This design was run with a modified .lib file in place of the original IHP SG13G2 PDK's. Gate delays, capacitances and power were changed (see the excerpt below), so these are not the results of the original IHP SG13G2. The PDK's .lef, .gds and wire RC files are unchanged.

===== config.mk =====
export PLATFORM = ihp-sg13g2
export DESIGN_NAME = fetch_stage
export DESIGN_NICKNAME = d
export VERILOG_FILES = /design/src/rtl/fetch_stage.sv
export SDC_FILE = /design/constraint.sdc
export NUM_CORES = 1
export LEC_CHECK = 0
export ABC_AREA = 1
export BUFFER_PORTS_ARGS = -buffer_cell sg13g2_buf_2
export CAP_MARGIN = 10
export CELL_PAD_IN_SITES_DETAIL_PLACEMENT = 1
export CELL_PAD_IN_SITES_GLOBAL_PLACEMENT = 2
export CORE_MARGIN = 22
export CORE_UTILIZATION = 35
export DETAILED_ROUTE_END_ITERATION = 10
export LIB_FILES = /design/modified/sg13g2_stdcell_typ_1p20V_25C.lib
export PLACE_DENSITY = 0.87
export SETUP_SLACK_MARGIN = 0.5
export SLEW_MARGIN = 20
export SYNTH_ARGS = -nofsm -noshare
export SYNTH_HDL_FRONTEND = slang
export SYNTH_SLANG_ARGS = --single-unit

===== constraint.sdc =====
create_clock -name clk_i -period 8.3 [get_ports clk_i]
set_input_delay 0.415 -clock clk_i [delete_from_list [all_inputs] [get_ports clk_i]]
set_output_delay 0.415 -clock clk_i [all_outputs]
set_load 0.03 [all_outputs]

===== src/rtl/fetch_stage.sv =====
// RV32I instruction fetch stage with IF/ID pipeline register.
// Owns the PC, addresses instruction memory combinationally from it, and
// latches the fetched word plus its PC for decode. Handles stall, redirect
// (branch/jump flush) and halts fetch on a misaligned redirect target.
module fetch_stage #(
    parameter logic [31:0] RESET_PC  = 32'h0000_0000,
    parameter logic [31:0] NOP_INSTR = 32'h0000_0013
) (
    input  logic        clk_i,
    input  logic        rst_i,
    input  logic        stall_i,
    input  logic        redirect_i,
    input  logic [31:0] redirect_pc_i,
    output logic [31:0] imem_addr_o,
    input  logic [31:0] imem_data_i,
    output logic [31:0] if_id_pc_o,
    output logic [31:0] if_id_pc4_o,
    output logic [31:0] if_id_instr_o,
    output logic        if_id_valid_o,
    output logic [6:0]  opcode_o,
    output logic        trap_o,
    output logic [31:0] trap_pc_o
);

    typedef enum logic {
        S_RUN  = 1'b0,
        S_TRAP = 1'b1
    } state_t;

    state_t      state_q, state_d;
    logic [31:0] pc_q, pc_d;
    logic [31:0] if_id_pc_q, if_id_pc_d;
    logic [31:0] if_id_instr_q, if_id_instr_d;
    logic        if_id_valid_q, if_id_valid_d;
    logic [31:0] trap_pc_q, trap_pc_d;

    logic        target_aligned;
    assign target_aligned = (redirect_pc_i[1:0] == 2'b00);

    // State and pipeline register update; reset overrides every other input.
    // NOTE: sequential state uses non-blocking assignments so every register
    // samples the pre-edge values, independent of statement order.
    always_ff @(posedge clk_i) begin
        if (rst_i) begin
            state_q       <= S_RUN;
            pc_q          <= RESET_PC;
            if_id_pc_q    <= 32'h0000_0000;
            if_id_instr_q <= NOP_INSTR;
            if_id_valid_q <= 1'b0;
            trap_pc_q     <= 32'h0000_0000;
        end else begin
            state_q       <= state_d;
            pc_q          <= pc_d;
            if_id_pc_q    <= if_id_pc_d;
            if_id_instr_q <= if_id_instr_d;
            if_id_valid_q <= if_id_valid_d;
            trap_pc_q     <= trap_pc_d;
        end
    end

    // Next-state logic: redirect beats stall beats advance while running;
    // while trapped, only a redirect has any effect.
    always_comb begin
        // NOTE: every next-state signal gets a hold default first, so no
        // path through the case leaves a signal unassigned (no latches).
        state_d       = state_q;
        pc_d          = pc_q;
        if_id_pc_d    = if_id_pc_q;
        if_id_instr_d = if_id_instr_q;
        if_id_valid_d = if_id_valid_q;
        trap_pc_d     = trap_pc_q;

        case (state_q)
            S_RUN: begin
                if (redirect_i) begin
                    if_id_pc_d    = 32'h0000_0000;
                    if_id_instr_d = NOP_INSTR;
                    if_id_valid_d = 1'b0;
                    if (target_aligned) begin
                        pc_d = redirect_pc_i;
                    end else begin
                        trap_pc_d = redirect_pc_i;
                        state_d   = S_TRAP;
                    end
                end else if (!stall_i) begin
                    if_id_pc_d    = pc_q;
                    if_id_instr_d = imem_data_i;
                    if_id_valid_d = 1'b1;
                    pc_d          = pc_q + 32'd4;  // wraps modulo 2^32
                end
            end
            S_TRAP: begin
                // Fetch is halted: keep the IF/ID register a bubble.
                if_id_pc_d    = 32'h0000_0000;
                if_id_instr_d = NOP_INSTR;
                if_id_valid_d = 1'b0;
                if (redirect_i) begin
                    if (target_aligned) begin
                        pc_d    = redirect_pc_i;
                        state_d = S_RUN;
                    end else begin
                        trap_pc_d = redirect_pc_i;
                    end
                end
            end
            default: begin
                state_d = S_RUN;
            end
        endcase
    end

    // Outputs come straight from registers; no input reaches them combinationally.
    assign imem_addr_o   = pc_q;
    assign if_id_pc_o    = if_id_pc_q;
    assign if_id_pc4_o   = if_id_pc_q + 32'd4;
    assign if_id_instr_o = if_id_instr_q;
    assign if_id_valid_o = if_id_valid_q;
    assign opcode_o      = if_id_instr_q[6:0];
    assign trap_o        = (state_q == S_TRAP);
    assign trap_pc_o     = trap_pc_q;

endmodule


===== ihp-sg13g2_excerpts/config.mk =====
# From ihp-sg13g2/config.mk (excerpt)
# The design's config.mk overrides what is set with ?=.
export DONT_USE_CELLS += \
sg13g2_lgcp_1 \
sg13g2_sighold \
sg13g2_slgcp_1 \
sg13g2_dfrbp_2
export IO_PLACER_V ?= Metal2
export IO_PLACER_H ?= Metal3
export CORE_MARGIN ?= 17.5
export PLACE_DENSITY ?= 0.65
export MIN_ROUTING_LAYER    ?= Metal2
export MAX_ROUTING_LAYER    ?= Metal5

===== ihp-sg13g2_excerpts/tech.lef =====
# From ihp-sg13g2/lef/sg13g2_tech.lef (excerpt)
LAYER Metal1
  TYPE ROUTING ;
  DIRECTION HORIZONTAL ;
  PITCH 0.42 ;
  WIDTH 0.16 ;
END Metal1
LAYER Metal2
  TYPE ROUTING ;
  DIRECTION VERTICAL ;
  PITCH 0.48 ;
  WIDTH 0.20 ;
END Metal2
LAYER Metal3
  TYPE ROUTING ;
  DIRECTION HORIZONTAL ;
  PITCH 0.42 ;
  WIDTH 0.20 ;
END Metal3
LAYER Metal4
  TYPE ROUTING ;
  DIRECTION VERTICAL ;
  PITCH 0.48 ;
  WIDTH 0.20 ;
END Metal4
LAYER Metal5
  TYPE ROUTING ;
  DIRECTION HORIZONTAL ;
  PITCH 0.42 ;
  WIDTH 0.20 ;
END Metal5
# From ihp-sg13g2/lef/sg13g2_stdcell.lef (excerpt)
SITE CoreSite
  CLASS CORE ;
  SIZE 0.48 BY 3.78 ;
END CoreSite

===== ihp-sg13g2_excerpts/setRC.tcl =====
# From ihp-sg13g2/setRC.tcl (excerpt)
# kohm/um and pF/um, for estimates until the routed wires are extracted.
set_layer_rc -layer Metal2 -resistance 2.53519E-03 -capacitance 1.69121E-04
set_layer_rc -layer Metal3 -resistance 1.54329E-03 -capacitance 1.82832E-04
set_layer_rc -layer Metal4 -resistance 6.31424E-04 -capacitance 1.66454E-04
set_layer_rc -layer Metal5 -resistance 6.84051E-04 -capacitance 8.57431E-05
set_wire_rc -signal -resistance 2.07259E-03 -capacitance 1.73072E-04
set_wire_rc -clock -resistance 2.48603E-03 -capacitance 1.44812E-04

===== ihp-sg13g2_excerpts/modified/cells.lib =====
/* modified .lib: these are not the original PDK's values */
/* Excerpt of the modified library that the flow read. Cells: for some kinds of gate, the type with
   the most instances after synthesis (run 1). It also covers part of the worst setup path after
   layout (run 1). Delay tables are given for some arcs of that path, cut to the rows and columns
   near its slews and loads. Where several tables fit an arc's edges, the slowest sets its delay;
   tables that set no delay on this path are left out. The other tables are samples, cut to their
   first index points. Everything else is left out. */
/* /design/modified/sg13g2_stdcell_typ_1p20V_25C.lib (modified) */
library (sg13g2_stdcell_typ_1p20V_25C) {
  delay_model : table_lookup;
  capacitive_load_unit (1,pf);
  leakage_power_unit : "1pW";
  time_unit : "1ns";
  voltage_unit : "1V";
  input_threshold_pct_fall : 50;
  input_threshold_pct_rise : 50;
  nom_voltage : 1.2;
  output_threshold_pct_fall : 50;
  output_threshold_pct_rise : 50;
  slew_lower_threshold_pct_fall : 20;
  slew_lower_threshold_pct_rise : 20;
  slew_upper_threshold_pct_fall : 80;
  slew_upper_threshold_pct_rise : 80;
  power_lut_template (POWER_7x7ds1) {
    variable_1 : input_transition_time;
    variable_2 : total_output_net_capacitance;
  }
  lu_table_template (TIMING_DELAY_7x7ds1) {
    variable_1 : input_net_transition;
    variable_2 : total_output_net_capacitance;
  }
  power_lut_template (passive_POWER_7x1ds1) {
    variable_1 : input_transition_time;
  }
  cell (sg13g2_a22oi_1) {
    area : 10.8486;
    cell_leakage_power : 104.149;
    pin (Y) {
      direction : "output";
      function : "!((A1*A2)+(B1*B2))";
      timing () {
        related_pin : "A1";
        timing_sense : negative_unate;
        timing_type : combinational;
        cell_rise (TIMING_DELAY_7x7ds1) {
          index_1 ("0.0186, 0.0966, 0.174");
          index_2 ("0.001, 0.0234, 0.039");
          values ( \
            "0.0886835, 0.304302, 0.452215", \
            "0.134526, 0.358924, 0.507449", \
            "0.161787, 0.40439, 0.554243" \
          );
        }
      }
      internal_power () {
        related_pin : "B2";
        rise_power (POWER_7x7ds1) {
          index_1 ("0.0186, 0.0966");
          index_2 ("0.001, 0.0234");
          values ( \
            "0.00304233, 0.00332961", \
            "0.002731, 0.00306377" \
          );
        }
      }
    }
    pin (A1) {
      direction : "input";
      capacitance : 0.00431402;
    }
    pin (A2) {
      direction : "input";
      capacitance : 0.00430301;
    }
    pin (B1) {
      direction : "input";
      capacitance : 0.00422264;
    }
    pin (B2) {
      direction : "input";
      capacitance : 0.00419139;
    }
  }
  cell (sg13g2_and3_1) {
    area : 12.7008;
    cell_leakage_power : 133.462;
    pin (X) {
      direction : "output";
      function : "(A*B*C)";
      timing () {
        related_pin : "A";
        timing_sense : positive_unate;
        timing_type : combinational;
        cell_rise (TIMING_DELAY_7x7ds1) {
          index_1 ("0.0186, 0.0966");
          index_2 ("0.001, 0.0234");
          values ( \
            "0.140245, 0.258192", \
            "0.189852, 0.308596" \
          );
        }
      }
    }
    pin (A) {
      direction : "input";
      capacitance : 0.00253572;
    }
    pin (B) {
      direction : "input";
      capacitance : 0.00251441;
    }
    pin (C) {
      direction : "input";
      capacitance : 0.00252248;
    }
  }
  cell (sg13g2_buf_1) {
    area : 7.2576;
    cell_leakage_power : 70.6029;
    pin (X) {
      direction : "output";
      function : "A";
    }
    pin (A) {
      direction : "input";
      capacitance : 0.0027387;
    }
  }
  cell (sg13g2_buf_2) {
    area : 9.072;
    pin (X) {
      direction : "output";
      function : "A";
      timing () {
        related_pin : "A";
        timing_sense : positive_unate;
        timing_type : combinational;
        cell_rise (TIMING_DELAY_7x7ds1) {
          index_1 ("0.0966, 0.174");
          index_2 ("0.001, 0.0468");
          values ( \
            "0.16551, 0.29156", \
            "0.208387, 0.337059" \
          );
        }
      }
    }
    pin (A) {
      direction : "input";
      capacitance : 0.0031693;
    }
  }
  cell (sg13g2_dfrbpq_1) {
    area : 48.9888;
    cell_leakage_power : 536.042;
    pin (Q) {
      direction : "output";
      function : "IQ";
      timing () {
        related_pin : "CLK";
        timing_sense : non_unate;
        timing_type : rising_edge;
        cell_rise (TIMING_DELAY_7x7ds1) {
          index_1 ("0.0186, 0.0966");
          index_2 ("0.001, 0.0234, 0.039");
          values ( \
            "0.154749, 0.21934, 0.262223", \
            "0.191944, 0.257105, 0.300103" \
          );
        }
      }
    }
    pin (CLK) {
      direction : "input";
      capacitance : 0.00362828;
      internal_power () {
        rise_power (passive_POWER_7x1ds1) {
          index_1 ("0.0186, 0.0966, 0.174");
          values ( \
            "0.00740136, 0.00714254, 0.00716022" \
          );
        }
      }
    }
    pin (D) {
      direction : "input";
      capacitance : 0.0018597;
    }
    pin (RESET_B) {
      direction : "input";
      capacitance : 0.00666352;
    }
    ff (IQ,IQN) {
      clear : "RESET_B'";
      clocked_on : "CLK";
      next_state : "D";
    }
  }
  cell (sg13g2_inv_1) {
    area : 5.4432;
    cell_leakage_power : 33.3917;
    pin (Y) {
      direction : "output";
      function : "!(A)";
      timing () {
        related_pin : "A";
        timing_sense : negative_unate;
        timing_type : combinational;
        cell_rise (TIMING_DELAY_7x7ds1) {
          index_1 ("0.0186, 0.0966");
          index_2 ("0.001, 0.0234, 0.039");
          values ( \
            "0.0294075, 0.121403, 0.183236", \
            "0.0569618, 0.182152, 0.246449" \
          );
        }
      }
    }
    pin (A) {
      direction : "input";
      capacitance : 0.00384238;
    }
  }
  cell (sg13g2_nand2_1) {
    area : 7.2576;
    cell_leakage_power : 60.1217;
    pin (Y) {
      direction : "output";
      function : "!(A*B)";
    }
    pin (A) {
      direction : "input";
      capacitance : 0.00430004;
    }
    pin (B) {
      direction : "input";
      capacitance : 0.0044374;
    }
  }
  cell (sg13g2_nand2_2) {
    area : 10.8864;
    pin (Y) {
      direction : "output";
      function : "!(A*B)";
      timing () {
        related_pin : "A";
        timing_sense : negative_unate;
        timing_type : combinational;
        cell_fall (TIMING_DELAY_7x7ds1) {
          index_1 ("0.0966, 0.174, 0.3294");
          index_2 ("0.001, 0.0468");
          values ( \
            "0.0866223, 0.302395", \
            "0.107618, 0.366401", \
            "0.135877, 0.467102" \
          );
        }
      }
    }
    pin (A) {
      direction : "input";
      capacitance : 0.00833151;
    }
    pin (B) {
      direction : "input";
      capacitance : 0.00851256;
    }
  }
  cell (sg13g2_nor2_1) {
    area : 7.2576;
    cell_leakage_power : 52.2418;
    pin (Y) {
      direction : "output";
      function : "!(A+B)";
      internal_power () {
        related_pin : "B";
        rise_power (POWER_7x7ds1) {
          index_1 ("0.0186, 0.0966, 0.174");
          index_2 ("0.001, 0.0234");
          values ( \
            "0.00178203, 0.00211535", \
            "0.00171549, 0.00191327", \
            "0.00183842, 0.00189563" \
          );
        }
      }
    }
    pin (A) {
      direction : "input";
      capacitance : 0.00316231;
    }
    pin (B) {
      direction : "input";
      capacitance : 0.00303582;
    }
  }
  cell (sg13g2_nor2b_2) {
    area : 12.7008;
    pin (Y) {
      direction : "output";
      function : "!(A+!B_N)";
      timing () {
        related_pin : "A";
        timing_sense : negative_unate;
        timing_type : combinational;
        cell_rise (TIMING_DELAY_7x7ds1) {
          index_1 ("0.0186, 0.0966, 0.174, 0.3294, 0.6408");
          index_2 ("0.001, 0.0468");
          values ( \
            "0.0439323, 0.238693", \
            "0.0733666, 0.289207", \
            "0.0882356, 0.337225", \
            "0.108897, 0.41994", \
            "0.135536, 0.544786" \
          );
        }
      }
    }
    pin (A) {
      direction : "input";
      capacitance : 0.00589852;
    }
    pin (B_N) {
      direction : "input";
      capacitance : 0.00278769;
    }
  }
  cell (sg13g2_o21ai_1) {
    area : 9.072;
    cell_leakage_power : 102.578;
    pin (Y) {
      direction : "output";
      function : "!((A1+A2)*B1)";
      timing () {
        related_pin : "A1";
        timing_sense : negative_unate;
        timing_type : combinational;
        cell_rise (TIMING_DELAY_7x7ds1) {
          index_1 ("0.0186, 0.0966");
          index_2 ("0.001, 0.0234");
          values ( \
            "0.0735256, 0.24599", \
            "0.104883, 0.281635" \
          );
        }
      }
    }
    pin (A1) {
      direction : "input";
      capacitance : 0.00482132;
    }
    pin (A2) {
      direction : "input";
      capacitance : 0.00477706;
    }
    pin (B1) {
      direction : "input";
      capacitance : 0.00458977;
    }
  }
  cell (sg13g2_or2_1) {
    area : 9.072;
    cell_leakage_power : 66.6391;
    pin (X) {
      direction : "output";
      function : "(A+B)";
      timing () {
        related_pin : "A";
        timing_sense : positive_unate;
        timing_type : combinational;
        cell_rise (TIMING_DELAY_7x7ds1) {
          index_1 ("0.0186, 0.0966, 0.174");
          index_2 ("0.001, 0.0234");
          values ( \
            "0.100333, 0.217767", \
            "0.166484, 0.28485", \
            "0.209145, 0.329058" \
          );
        }
      }
    }
    pin (A) {
      direction : "input";
      capacitance : 0.00271563;
    }
    pin (B) {
      direction : "input";
      capacitance : 0.00252683;
    }
  }
  cell (sg13g2_tiehi) {
    area : 7.2576;
    cell_leakage_power : 41.2269;
    pin (L_HI) {
      direction : "output";
      function : "1";
    }
  }
  cell (sg13g2_xnor2_1) {
    area : 14.5152;
    cell_leakage_power : 190.872;
    pin (Y) {
      direction : "output";
      function : "!(A^B)";
    }
    pin (A) {
      direction : "input";
      capacitance : 0.00685858;
    }
    pin (B) {
      direction : "input";
      capacitance : 0.00620774;
    }
  }
  cell (sg13g2_xor2_1) {
    area : 14.5152;
    pin (X) {
      direction : "output";
      function : "(A^B)";
      timing () {
        related_pin : "B";
        timing_sense : positive_unate;
        timing_type : combinational;
        when : "!A";
        cell_rise (TIMING_DELAY_7x7ds1) {
          index_1 ("0.0966, 0.174, 0.3294");
          index_2 ("0.001, 0.0234");
          values ( \
            "0.122102, 0.272361", \
            "0.146588, 0.296935", \
            "0.18274, 0.333455" \
          );
        }
      }
    }
    pin (A) {
      direction : "input";
      capacitance : 0.00700923;
    }
    pin (B) {
      direction : "input";
      capacitance : 0.00626544;
    }
  }
}

# results with the modified .lib
# After elaboration in Yosys (flattened, before gate mapping)
# Index checks and enable logic that the tools add are counted.
[word_totals]
ff_bits = 130
output_inout_bits = 169
input_bits = 68
elab_cells = 35
[classes]
bitwise = 2
n_reduce_logical = 3
n_mux = 20
n_eq_ne = 2
add_sub_neg = 2
[op_table]
columns = ["cell", "n"]
rows = [
  ["two-way mux 32 bit", 10],
  ["one-hot mux 32 bit (2 select lines)", 3],
  ["adder 32 x 3 -> 32 bit, second input constant", 2],
  ["two-way mux 1 bit", 5],
  ["one-hot mux 1 bit (2 select lines)", 2],
  ["AND reduction 2 bit", 2],
  ["inequality test 3 bit, second input constant", 1],
  ["logical NOT 2 bit", 1],
  ["inequality test 2 bit, second input constant", 1],
  ["inverter 1 bit", 2],
]

# Logic depth before layout (Yosys ltp)
# Gate-level depths: netlist (run 1).
[logic_depth]
depth_word = 4
mapped_depth = 20
mapped_depth_nobuf = 20

# Worst setup path before layout (run 1)
# No wires, ideal clock.
[synth_path]
path_kind = "flip-flop to output port"
from = "register if_id_pc_q[2] (netlist: if_id_pc_o[2])"
to = "output if_id_pc4_o[31]"
arrival_ps = 4241
stages_incl_launch_ff = 20
path_buffers = 0
slack_ps = 3644
required_time_ps = 7885
cell_sequence = "dfrbpq_1 > nand3_1 > nor2b_2 > nand2_2 > nor2b_2 > nand2_2 > nor2b_2 > nand2_2 > nor2_2 > nand2_2 > nor3_2 > nand2_2 > nor3_2 > nand2_2 > nor2b_2 > nand2_2 > nor2b_2 > nand2_2 > nor4_1 > xor2_1"
[synth_via]
elab_chain_len = 1
[synth_lines]
columns = ["item", "line", "rtl"]
rows = [
  ["start: declaration", "32", "logic [31:0] if_id_pc_q, if_id_pc_d;"],
  ["start signal: assignment", "54", "if_id_pc_q <= if_id_pc_d;"],
  ["adder 32 x 3 -> 32 bit", "115", "assign if_id_pc4_o = if_id_pc_q + 32'd4;"],
  ["end: declaration", "17", "output logic [31:0] if_id_pc4_o,"],
]
# Every way passes these cells.

# Worst setup path after layout (run 1)
# Same ends and word-level chain as after synthesis.

# Use of the excerpt's cells after synthesis (run 1)
[synth_cells_by_type]
columns = ["lib_cell", "n", "total_area_um2"]
rows = [
  ["dfrbpq_1", 130, 6368.5],
  ["nor2_1", 103, 747.5],
  ["inv_1", 84, 457.2],
  ["a22oi_1", 73, 791.9],
  ["o21ai_1", 71, 644.1],
  ["buf_1", 59, 428.2],
  ["xnor2_1", 19, 275.8],
  ["nand2_1", 19, 137.9],
  ["xor2_1", 12, 174.2],
  ["nand2_2", 12, 130.6],
  ["nor2b_2", 5, 63.5],
  ["and3_1", 1, 12.7],
  ["or2_1", 1, 9.1],
  ["tiehi", 1, 7.3],
  ["types not in the excerpt (14)", 127, 1335.4],
  ["total", 717, 11584.0],
]

# Worst setup path after layout (run 1), arc by arc
# Loads are pin plus wire capacitance. Wire resistance can move a delay away from a plain table lookup.
[layout_path_start]
path_kind = "flip-flop to output port"
launch_clock_arrival_ns = 0.7882
[layout_path_arcs]
columns = ["lib_cell", "arc", "edges", "input_wire_delay_ns", "input_slew_ns", "fanout", "output_load_pF", "cell_delay_ns"]
rows = [
  ["dfrbpq_1", "CLK->Q", "rise->rise", 0.0000, 0.0511, 6, 0.0344, 0.2650],
  ["nand3_1", "A->Y", "rise->fall", 0.0007, 0.1434, 3, 0.0182, 0.3581],
  ["nor2b_2", "A->Y", "fall->rise", 0.0001, 0.3246, 2, 0.0170, 0.2162],
  ["nand2_2", "A->Y", "rise->fall", 0.0002, 0.1841, 2, 0.0144, 0.1863],
  ["nor2b_2", "A->Y", "fall->rise", 0.0002, 0.1393, 2, 0.0177, 0.1670],
  ["nand2_2", "A->Y", "rise->fall", 0.0003, 0.1487, 2, 0.0145, 0.1727],
  ["nor2b_2", "A->Y", "fall->rise", 0.0002, 0.1300, 2, 0.0347, 0.2480],
  ["nand2_2", "A->Y", "rise->fall", 0.0018, 0.2431, 4, 0.0226, 0.2573],
  ["nor2_2", "B->Y", "fall->rise", 0.0002, 0.2022, 5, 0.0340, 0.2933],
  ["nand2_2", "A->Y", "rise->fall", 0.0003, 0.2535, 3, 0.0181, 0.2323],
  ["nor3_2", "C->Y", "fall->rise", 0.0002, 0.1781, 3, 0.0221, 0.2723],
  ["nand2_2", "A->Y", "rise->fall", 0.0002, 0.2618, 2, 0.0152, 0.2163],
  ["nor3_2", "C->Y", "fall->rise", 0.0002, 0.1636, 3, 0.0220, 0.2661],
  ["nand2_2", "A->Y", "rise->fall", 0.0001, 0.2584, 2, 0.0144, 0.2098],
  ["nor2b_2", "A->Y", "fall->rise", 0.0001, 0.1581, 2, 0.0227, 0.1995],
  ["nand2_2", "A->Y", "rise->fall", 0.0006, 0.1805, 2, 0.0130, 0.1771],
  ["nor2b_2", "A->Y", "fall->rise", 0.0001, 0.1311, 4, 0.0276, 0.2140],
  ["nand2_2", "A->Y", "rise->fall", 0.0002, 0.2023, 3, 0.0188, 0.2182],
  ["nor4_1", "D->Y", "fall->rise", 0.0002, 0.1678, 1, 0.0076, 0.2780],
  ["xor2_1", "B->X", "rise->rise", 0.0001, 0.2881, 1, 0.0067, 0.2114],
  ["buf_2", "A->X", "rise->rise", 0.0001, 0.1124, 1, 0.0348, 0.2672],
]
[layout_capture]
arrival_ns = 5.7208
required_time_ns = 7.8850
slack_ns = 2.1642

# results with the modified .lib
==> results_dict.tcl, run 1 <==
set metrics [dict create \
    synth-seq-cells 130 \
    gp_congestion 0.571 \
    synth_cells 717 \
    ir_drop_mv 1.46 \
    violations "fanout limit" \
    grt_overflow_total 0 \
    syn_to_final_growth_pct 49.3 \
    maxCapViolCount 0 \
    slew_viol_final 0 \
    fp.dieW_um 226 \
    min_period_over_period_pct 73.9 \
    yosysWarnings 1 \
    port_buffers 236 \
    num_vias 6388 \
    cpMaxStageDelayCell "nand3_1" \
    cts_max_level 5 \
    fanout_violations 1 \
    synth.avg_cell_area_sq_um 16.2 \
    crit_path_max_incr_delay_ns 0.36 \
    cts_buffers 49 \
    n_antenna_cell 0 \
    required_ns 7.89 \
    ios 237 \
    core_sq_um 32200 \
    drive_gt1_share_pct 25.9 \
    grt_pass1_vias 7012 \
    wl_per_cell_um 29.0 \
    clkSinkCount 130 \
    endpoint_kind "primary output" \
    num_rows 47 \
    path_buf_inv 1 \
    min_period_ns 6.14 \
    tap_cells 0 \
    grt_max_degree 17 \
    cts_resized 0 \
    setup_violations 0 \
    hpwl_um 26900 \
    drt_iter0_drc 246 \
    nets 1271 \
    fp.dieH_um 226 \
    slew_headroom_pct 74.9 \
    vias_per_cell 5.31 \
    antenna_found_initial 0 \
    filler_cell_count 2211 \
    netlist_area_sq_um 11600 \
    hp-class "in2reg" \
    cpMostUsedCell "nand2_2" \
    yosysSeqAreaShare_pct 55.0 \
    routed_wl_um 34800 \
    grt_setup_unrepaired "false" \
    finalHoldViolCount 0 \
    power_w 0.00138 \
    cts_tree "built" \
    clock.fmax_mhz 163 \
    cp.arrival_ns 5.72 \
    crit_chain "nand3_1 -> nor2b_2 -> nand2_2 -> nor2b_2 -> nand2_2 -> nor2b_2 -> nand2_2 -> nor2_2 -> nand2_2 -> nor3_2 -> nand2_2 -> nor3_2 -> nand2_2 -> nor2b_2 -> nand2_2 -> nor2b_2 -> nand2_2 -> nor4_1 -> xor2_1 -> buf_2" \
    grt_usage_pct 9.14 \
    synth.distinct_cells 28 \
    die_area_sq_um 51100 \
    grt_pass1_wl_um 52700 \
    worstMarginPinSlew_ns 0.629 \
    synthFlopType "dfrbpq_1" \
    p_leak_nw 679 \
    crit_type "reg2out" \
    cellPowerDensity_nw_per_um2 79.7 \
    cts-root-buf "buf_8" \
    clockBufferDepth 3 \
    clk_latency_ns 0.79 \
    clkTransAtPathRegs_ns 0.05 \
    ant_nets 0 \
    setup_tns_ns 0 \
    cpLargestDelayFamily "simple AND/OR/NAND/NOR gates" \
    startpoint_type "flip-flop" \
    fin_skew_ns 0.00962 \
    start_util_pct 35.9 \
    path_max_fanout 6 \
    firstDrtPassIters 4 \
    drc 0 \
    status "finished, violations left" \
]
kinds of logic (layout without fill, tap and decap cells):
| group | Yosys count | in the layout | share of synthesized area (%) |
|---|---|---|---|
| DFF | 130 | 130 | 55.0 |
| xor gates and xnor gates | 31 | 31 | 3.88 |
| buffers and inverters | 144 | 501 | 7.71 |
| other | 1 | 130 | 0.0627 |
| and+or+nand+nor | 187 | 187 | 13.8 |
| AOI/OAI and AO/OA | 224 | 224 | 19.5 |
cells in the final DEF (no fill, tap or decap), types with 5 or more instances in the layout:
| cell type | n |
|---|---|
| inv_1 | 86 |
| dlygate4sd3_1 | 67 |
| a21oi_1 | 61 |
| buf_1 | 62 |
| buf_2 | 236 |
| tiehi | 130 |
| nand3_1 | 9 |
| nor2_1 | 103 |
| nor2b_1 | 5 |
| nand2_1 | 19 |
| xnor2_1 | 19 |
| a22oi_1 | 73 |
| xor2_1 | 12 |
| buf_8 | 33 |
| buf_16 | 16 |
| nor2b_2 | 5 |
| a221oi_1 | 17 |
| dfrbpq_1 | 130 |
| nand2_2 | 12 |
| nor3_1 | 18 |
| o21ai_1 | 71 |
per-layer routing:
metal / track usage, % / wire, um / up-vias
Metal2: 23.0 / 19200 / 2944
Metal4: 0.0345 / 325 / 0
Metal5: 0 / 0 / -
Metal1: - / - / 3385
Metal3: 14.4 / 15300 / 59
sequential cells by signal (all words and copies together) (netlist names):
register	count
trap_pc_o	32
if_id_valid_o	1
imem_addr_o	32
trap_o	1
if_id_pc_o	32
if_id_instr_o	32
worst reg2reg max path: stages, from the launching register on:
cell      delay, ns
dfrbpq_1       0.29
nand2_2        0.26
nor4_2         0.37
nand2_2        0.34
nor4_2         0.34
nand2_1        0.43
nor4_2         0.45
nand2_2        0.31
nor4_2         0.43
nand2_2        0.33
nor3_2         0.36
nand2_1        0.26
xnor2_1        0.17
a21oi_1        0.17
nor2_1         0.14
stage by stage:
step                setup slack, ns  cells  area, sq um  util, %  hold slack (ns)
finish                         2.16   1203        17300     53.7           0.0661
global route                   1.47   1203        17300     53.7           0.0165
CTS                            2.07   1203        17300     53.7           0.0254
detailed placement             2.93   1085        14700     45.6            0.345
global placement               3.10   1085        14700     45.6            0.335
floorplan                      3.64    846        12500        -            0.414
cell usage after synthesis (2+ instances only):
master	number	area, sq um
inv_1	84	457
a22oi_1	73	792
dfrbpq_1	130	6370
nor3_1	18	163
buf_1	59	428
a21o_1	2	25.4
nor4_1	2	21.8
a221oi_1	17	247
nor2b_2	5	63.5
xor2_1	12	174
nor3_2	3	49.0
a21oi_1	61	553
xnor2_1	19	276
nor2_2	2	21.8
nand2_2	12	131
nor2b_1	5	45.4
nand2_1	19	138
nor2_1	103	748
nand3_1	9	81.6
o21ai_1	71	644
nor4_2	4	87.1
power breakdown:
group	internal [W]	switching, W
clock network	0.000338	0.000275
registers	0.000587	0.0000212
logic	0.0000415	0.000114
total	0.000967	0.000411
area by class of cell:
type,count,area (sq um),area share [%]
Clock buffer,49,1500,8.70
Clock inverter,2,10.9,0.0629
Inverter,85,464,2.69
Multi-Input combinational cell,442,4320,25.0
Sequential cell,130,6370,36.8
Tie cell,130,943,5.46
Timing Repair Buffer,365,3690,21.3
final timing paths:
path                     start              end  slack, ns  cells past startpoint
max              if_id_pc_o[2]  if_id_pc4_o[31]       2.16                     20
min          redirect_pc_i[31]    trap_pc_o[31]       0.07                      3
max reg2reg     imem_addr_o[2]  imem_addr_o[28]       3.52                     14
min reg2reg     imem_addr_o[1]   imem_addr_o[1]       0.36                      2
what timing repair did:
item / in CTS / in global routing
setup buffers: 0 / 0
hold endpoints to repair: 65 / 0
hold buffers: 67 / 0
No activity file was read; power rests on OpenSTA's default activity.
==> inputs of run 2 (changes only) <==
CORE_UTILIZATION = 32   (was 35)
PLACE_DENSITY = 0.8   (was 0.87)
clock period = 6 ns   (was 8.3 ns; I/O delays follow)
# results with the modified .lib
==> results_dict.tcl, run 2 (synthesized netlist as in run 1, its figures left out) <==
set metrics [dict create \
    cts-root-buf "buf_8" \
    crit_chain "nand3_1 -> nor2b_2 -> nand2_2 -> nor2b_2 -> nand2_2 -> nor2b_2 -> nand2_2 -> nor2_2 -> nand2_2 -> buf_1 -> buf_1 -> buf_1 -> buf_1 -> buf_1 -> buf_1 -> buf_1 -> buf_1 -> buf_1 -> buf_1 -> buf_1 -> buf_1 -> nor2_1 -> xnor2_1 -> buf_2" \
    r2r_setup_slack_ns 1.23 \
    n_antenna_cell 0 \
    maxCapViolCount 0 \
    cellPowerDensity_nw_per_um2 108 \
    clockPowerShare_pct 44.5 \
    crit_type "reg2out" \
    finalHoldViolCount 0 \
    startpoint_type "flip-flop" \
    gp_congestion 0.566 \
    endpoint "if_id_pc4_o[18]" \
    min_period_ns 5.26 \
    cts_max_level 5 \
    start_util_pct 32.3 \
    cts_tree "built" \
    cpMaxStageDelayCell "buf_2" \
    slew_viol_final 0 \
    fin_ws_ns 0.742 \
    firstDrtPassIters 4 \
    port_buffers 236 \
    clkSinkCount 130 \
    stdcell_area_sq_um 17600 \
    cpMostUsedCell "buf_1" \
    grt_max_degree 17 \
    post-place-ws_ns 0.635 \
    clock.fmax_mhz 190 \
    vias_per_cell 5.27 \
    cpLargestDelayFamily "buffers and inverters" \
    reg2reg_depth 15 \
    worstMarginPinSlew_ns 0.625 \
    place_area_sq_um 14700 \
    ios 237 \
    drt_iter0_drc 268 \
    ant_nets 0 \
    clockBufferDepth 3 \
    wl_per_cell_um 28.9 \
    startpoint "if_id_pc_o[4]" \
    cp.arrival_ns 4.96 \
    fp.dieW_um 234 \
    power.internal_w 0.00134 \
    fin_skew_ns 0.0190 \
    num_vias 6545 \
    grt_pass1_wl_um 53100 \
    final_cell_mix "buf_2, tiehi, dfrbpq_1, nor2_1, buf_1" \
    endpoint_kind "primary output" \
    p_leak_nw 826 \
    pwr-share-comb_pct 11.4 \
    crit_path_max_incr_delay_ns 0.26 \
    path_max_fanout 4 \
    path_buf_inv 13 \
    power_w 0.00191 \
    tap_cells 0 \
    core_sq_um 35900 \
    r2r-start "imem_addr_o[2]" \
    routed_wl_um 35900 \
    nets 1309 \
    seq_power_share_pct 44.0 \
    cp.depth 24 \
    cts_buffers 49 \
    die_area_sq_um 54900 \
    slew_headroom_pct 75.1 \
    violations "fanout limit" \
    clk_latency_ns 0.80 \
    min_period_over_period_pct 87.6 \
    num_rows 50 \
    syn_to_final_growth_pct 52.2 \
    grt_overflow_total 0 \
    hpwl_um 27400 \
    drc 0 \
    layout_commonest_cell "buf_2" \
    switching_share_pct 29.8 \
    grt_setup_unrepaired "false" \
    fp.dieH_um 234 \
    hp-class "in2reg" \
    worst_hold_path.num_cells 4 \
    grt_pass1_vias 7063 \
    ir_drop_mv 1.70 \
    setup_tns_ns 0 \
    antenna_found_initial 0 \
    required_ns 5.70 \
    drive_gt1_share_pct 25.5 \
    fanout_violations 1 \
    p_switching_w 0.000569 \
    setup_violations 0 \
    clkTransAtPathRegs_ns 0.05 \
    timing.rr.end "imem_addr_o[31]" \
    status "finished, violations left" \
    grt_usage_pct 8.59 \
]
==> run 2: changes by cell type in the layout (fill, tap and decap cells not counted), moves of 3 or more <==
cell | before | now
dfrbpq_2 | 0 | 3
dlygate4sd3_1 | 67 | 70
dfrbpq_1 | 130 | 127
buf_1 | 62 | 97
==> run 2: through the flow <==
step | instances | hold slack, ns | utilization, %
floorplan | 846 | 0.414 | -
CTS | 1216 | 0.0769 | 48.5
detailed placement | 1086 | 0.337 | 40.9
global placement | 1086 | 0.337 | 40.9
finish | 1241 | 0.118 | 49.1
global route | 1241 | 0.135 | 49.1
==> run 2: worst reg2reg max path: stages, from the launching register on <==
cell      delay (ns)
dfrbpq_1        0.29
nand2_2         0.26
nor4_2          0.40
nand2_2         0.35
nor4_2          0.29
nand2_1         0.42
nor4_2          0.47
nand2_2         0.33
nor4_2          0.42
nand2_2         0.33
nor4_1          0.43
nand2_1         0.22
nor3_1          0.19
nor3_1          0.11
nor2b_1         0.10
nor2b_1         0.06
==> run 2: routing by layer <==
layer   wire, um  GRT usage (%)  share of wire [%]  vias up
Metal2     19500           21.3                 54     3034
Metal1         -              -                  -     3461
Metal5         7              0              0.019        -
Metal3     16100           13.8                 45       48
Metal4       342         0.0642               0.95        2
==> run 2: worst min-delay path by stage <==
stage,startpoint,endpoint
after floorplan,imem_addr_o[0],imem_addr_o[0]
after global placement,imem_addr_o[0],imem_addr_o[0]
after CTS,stall_i,if_id_valid_o
after detailed placement,imem_addr_o[0],imem_addr_o[0]
after global routing,stall_i,if_id_valid_o
final,stall_i,if_id_valid_o
==> run 2: repair_timing <==
action,in CTS,in global routing
endpoints found under the setup margin,6,6
resized for setup,1,5
hold buffers,70,0
hold endpoints to repair,76,0
pin swaps,5,11
setup buffers,9,25
==> run 2: final cells by class <==
| type | instances | area, sq um |
|---|---|---|
| Inverter | 85 | 464 |
| Multi-Input combinational cell | 442 | 4330 |
| Fill cell | 2502 | 18300 |
| Clock buffer | 49 | 1500 |
| Clock inverter | 2 | 10.9 |
| Sequential cell | 130 | 6370 |
| Timing Repair Buffer | 403 | 4000 |
| Tie cell | 130 | 943 |
==> run 2: power by group through the flow <==
| stage | Clock [W] | Sequential [W] | Combinational, W |
|---|---|---|---|
| 3_5_place_dp | 0 | 0.000853 | 0.000198 |
| 6_report | 0.000850 | 0.000841 | 0.000218 |
| 4_1_cts | 0.000861 | 0.000841 | 0.000217 |
| 5_1_grt | 0.000908 | 0.000845 | 0.000240 |
| 3_3_place_gp | 0 | 0.000852 | 0.000197 |
| 2_1_floorplan | 0 | 0.000878 | 0.0000918 |
==> inputs of run 3 (changes only) <==
CORE_MARGIN = unset   (was 22)
# results with the modified .lib
==> results_dict.tcl, run 3 (synthesized netlist as in run 1, its figures left out) <==
set metrics [dict create \
    clockBufferDepth 3 \
    setup_violations 2 \
    crit_path_max_incr_delay_ns 0.25 \
    tap_cells 0 \
    wl_per_cell_um 27.7 \
    grt_setup_unrepaired "true" \
    cpMostUsedCell "buf_1" \
    timing.rr.end "imem_addr_o[31]" \
    clkTransAtPathRegs_ns 0.05 \
    path_max_fanout 4 \
    startpoint "if_id_pc_o[4]" \
    cts_buffers 49 \
    required_ns 5.70 \
    r2r_setup_slack_ns 1.30 \
    clock.fmax_mhz 159 \
    gp_congestion 0.568 \
    layout_commonest_cell "buf_2" \
    grt_max_degree 17 \
    vias_per_cell 5.22 \
    worst_hold_path.num_cells 4 \
    worstMarginPinSlew_ns 0.642 \
    hp-class "in2reg" \
    die_area_sq_um 50800 \
    wl_metal3_um 15200 \
    slew_viol_final 0 \
    fin_skew_ns 0.00894 \
    worstHoldStart "stall_i" \
    fin_util_pct 51.0 \
    crit_type "reg2out" \
    violations "fanout limit, setup timing" \
    n_antenna_cell 0 \
    cp.arrival_ns 5.98 \
    cts-root-buf "buf_8" \
    filler_cell_count 2443 \
    routed_wl_um 35200 \
    grt_overflow_total 0 \
    fp.dieH_um 225 \
    num_rows 49 \
    cts_tree "built" \
    min_period_over_period_pct 105 \
    core_sq_um 35100 \
    min_period_ns 6.28 \
    drc 0 \
    clk_latency_ns 0.80 \
    setup_tns_ns -0.546 \
    maxCapViolCount 0 \
    place_inst 1085 \
    drt_iter0_drc 268 \
    hpwl_um 26300 \
    cellPowerDensity_nw_per_um2 106 \
    instances_no_fill 1271 \
    firstDrtPassIters 4 \
    startpoint_type "flip-flop" \
    ir_drop_mv 2.87 \
    port_buffers 236 \
    endpoint_kind "primary output" \
    syn_to_final_growth_pct 54.6 \
    start_util_pct 33.0 \
    clkSinkCount 130 \
    grt_pass1_vias 7253 \
    metal4_length_um 482 \
    wl_metal2_um 19500 \
    finalHoldViolCount 0 \
    fp.dieW_um 225 \
    fanout_violations 1 \
    r2r-start "imem_addr_o[2]" \
    ios 237 \
    fin_ws_ns -0.281 \
    cpMaxStageDelayCell "buf_8" \
    grt_usage_pct 9.10 \
    drive_gt1_share_pct 25.4 \
    p_leak_nw 777 \
    nets 1339 \
    cts_max_level 5 \
    slew_headroom_pct 74.4 \
    final_cell_mix "buf_2, tiehi, dfrbpq_1, buf_1, nor2_1" \
    grt_pass1_wl_um 52800 \
    reg2reg_depth 16 \
    num_vias 6634 \
    ant_nets 0 \
    status "finished, violations left" \
    antenna_found_initial 0 \
    worstHoldEndpoint "if_id_valid_o" \
]
[run 3: cell count changes in the layout (fill, tap and decap cells not counted), sizes merged]
| cell | before | now |
|---|---|---|
| dlygate4sd3 | 70 | 68 |
| buf | 382 | 414 |
[run 3: stage by stage]
step | setup WS (ns) | hold WS (ns) | power, W | instance area (sq um)
after floorplan | 1.46 | 0.414 | 0.000970 | 12500
after global placement | 0.895 | 0.337 | 0.00105 | 14700
after detailed placement | 0.719 | 0.334 | 0.00105 | 14700
after CTS | 0.475 | 0.0996 | 0.00192 | 17600
after global routing | -0.889 | 0.132 | 0.00199 | 17900
final | -0.281 | 0.124 | 0.00191 | 17900
[run 3: final cells by class]
type                    instances  area [sq um]  share of cell area, %
clock buffers                  49          1500                   8.39
clock inverters                 2          10.9                 0.0608
inverters                      85           464                   2.59
multi-input cells             442          4340                   24.2
flip-flops and latches        130          6370                   35.6
tie cells                     130           943                   5.27
repair buffers                433          4280                   23.9
[run 3: worst max-delay path by stage]
stage / end / depth (start not counted) / slack, ns
2_1_floorplan: if_id_pc4_o[31] / 19 / 1.46
3_3_place_gp: if_id_pc4_o[31] / 20 / 0.90
3_5_place_dp: if_id_pc4_o[30] / 21 / 0.72
4_1_cts: if_id_pc4_o[5] / 33 / 0.47
5_1_grt: if_id_pc4_o[5] / 33 / -0.89
6_report: if_id_pc4_o[5] / 33 / -0.28
[run 3: what timing repair did]
action	4_1_cts	5_1_grt
endpoints found under the hold margin	81	0
endpoints found under the setup margin	6	8
hold buffers	68	0
pin swaps	6	13
gates cloned	0	0
gates resized for setup	6	9
setup buffers	40	27
[run 3: where the power goes]
group | internal [W] | switching [W]
Sequential | 0.000812 | 0.0000294
Combinational | 0.0000582 | 0.000158
Clock | 0.000468 | 0.000380
Total | 0.00134 | 0.000568
[run 3: metal layers]
| metal | part of all wire, % | track usage (%) |
|---|---|---|
| Metal2 | 55 | 23.0 |
| Metal3 | 43 | 14.1 |
| Metal5 | 0 | 0 |
| Metal4 | 1.4 | 0.215 |
[run 3: critical path, delay by kind of cell, from the launching register on]
kind                      cells  cell delay (ns)
and+or+nand+nor               1             0.13
DFF                           1             0.21
buffers and inverters        31             4.64
xor gates and xnor gates      1             0.20
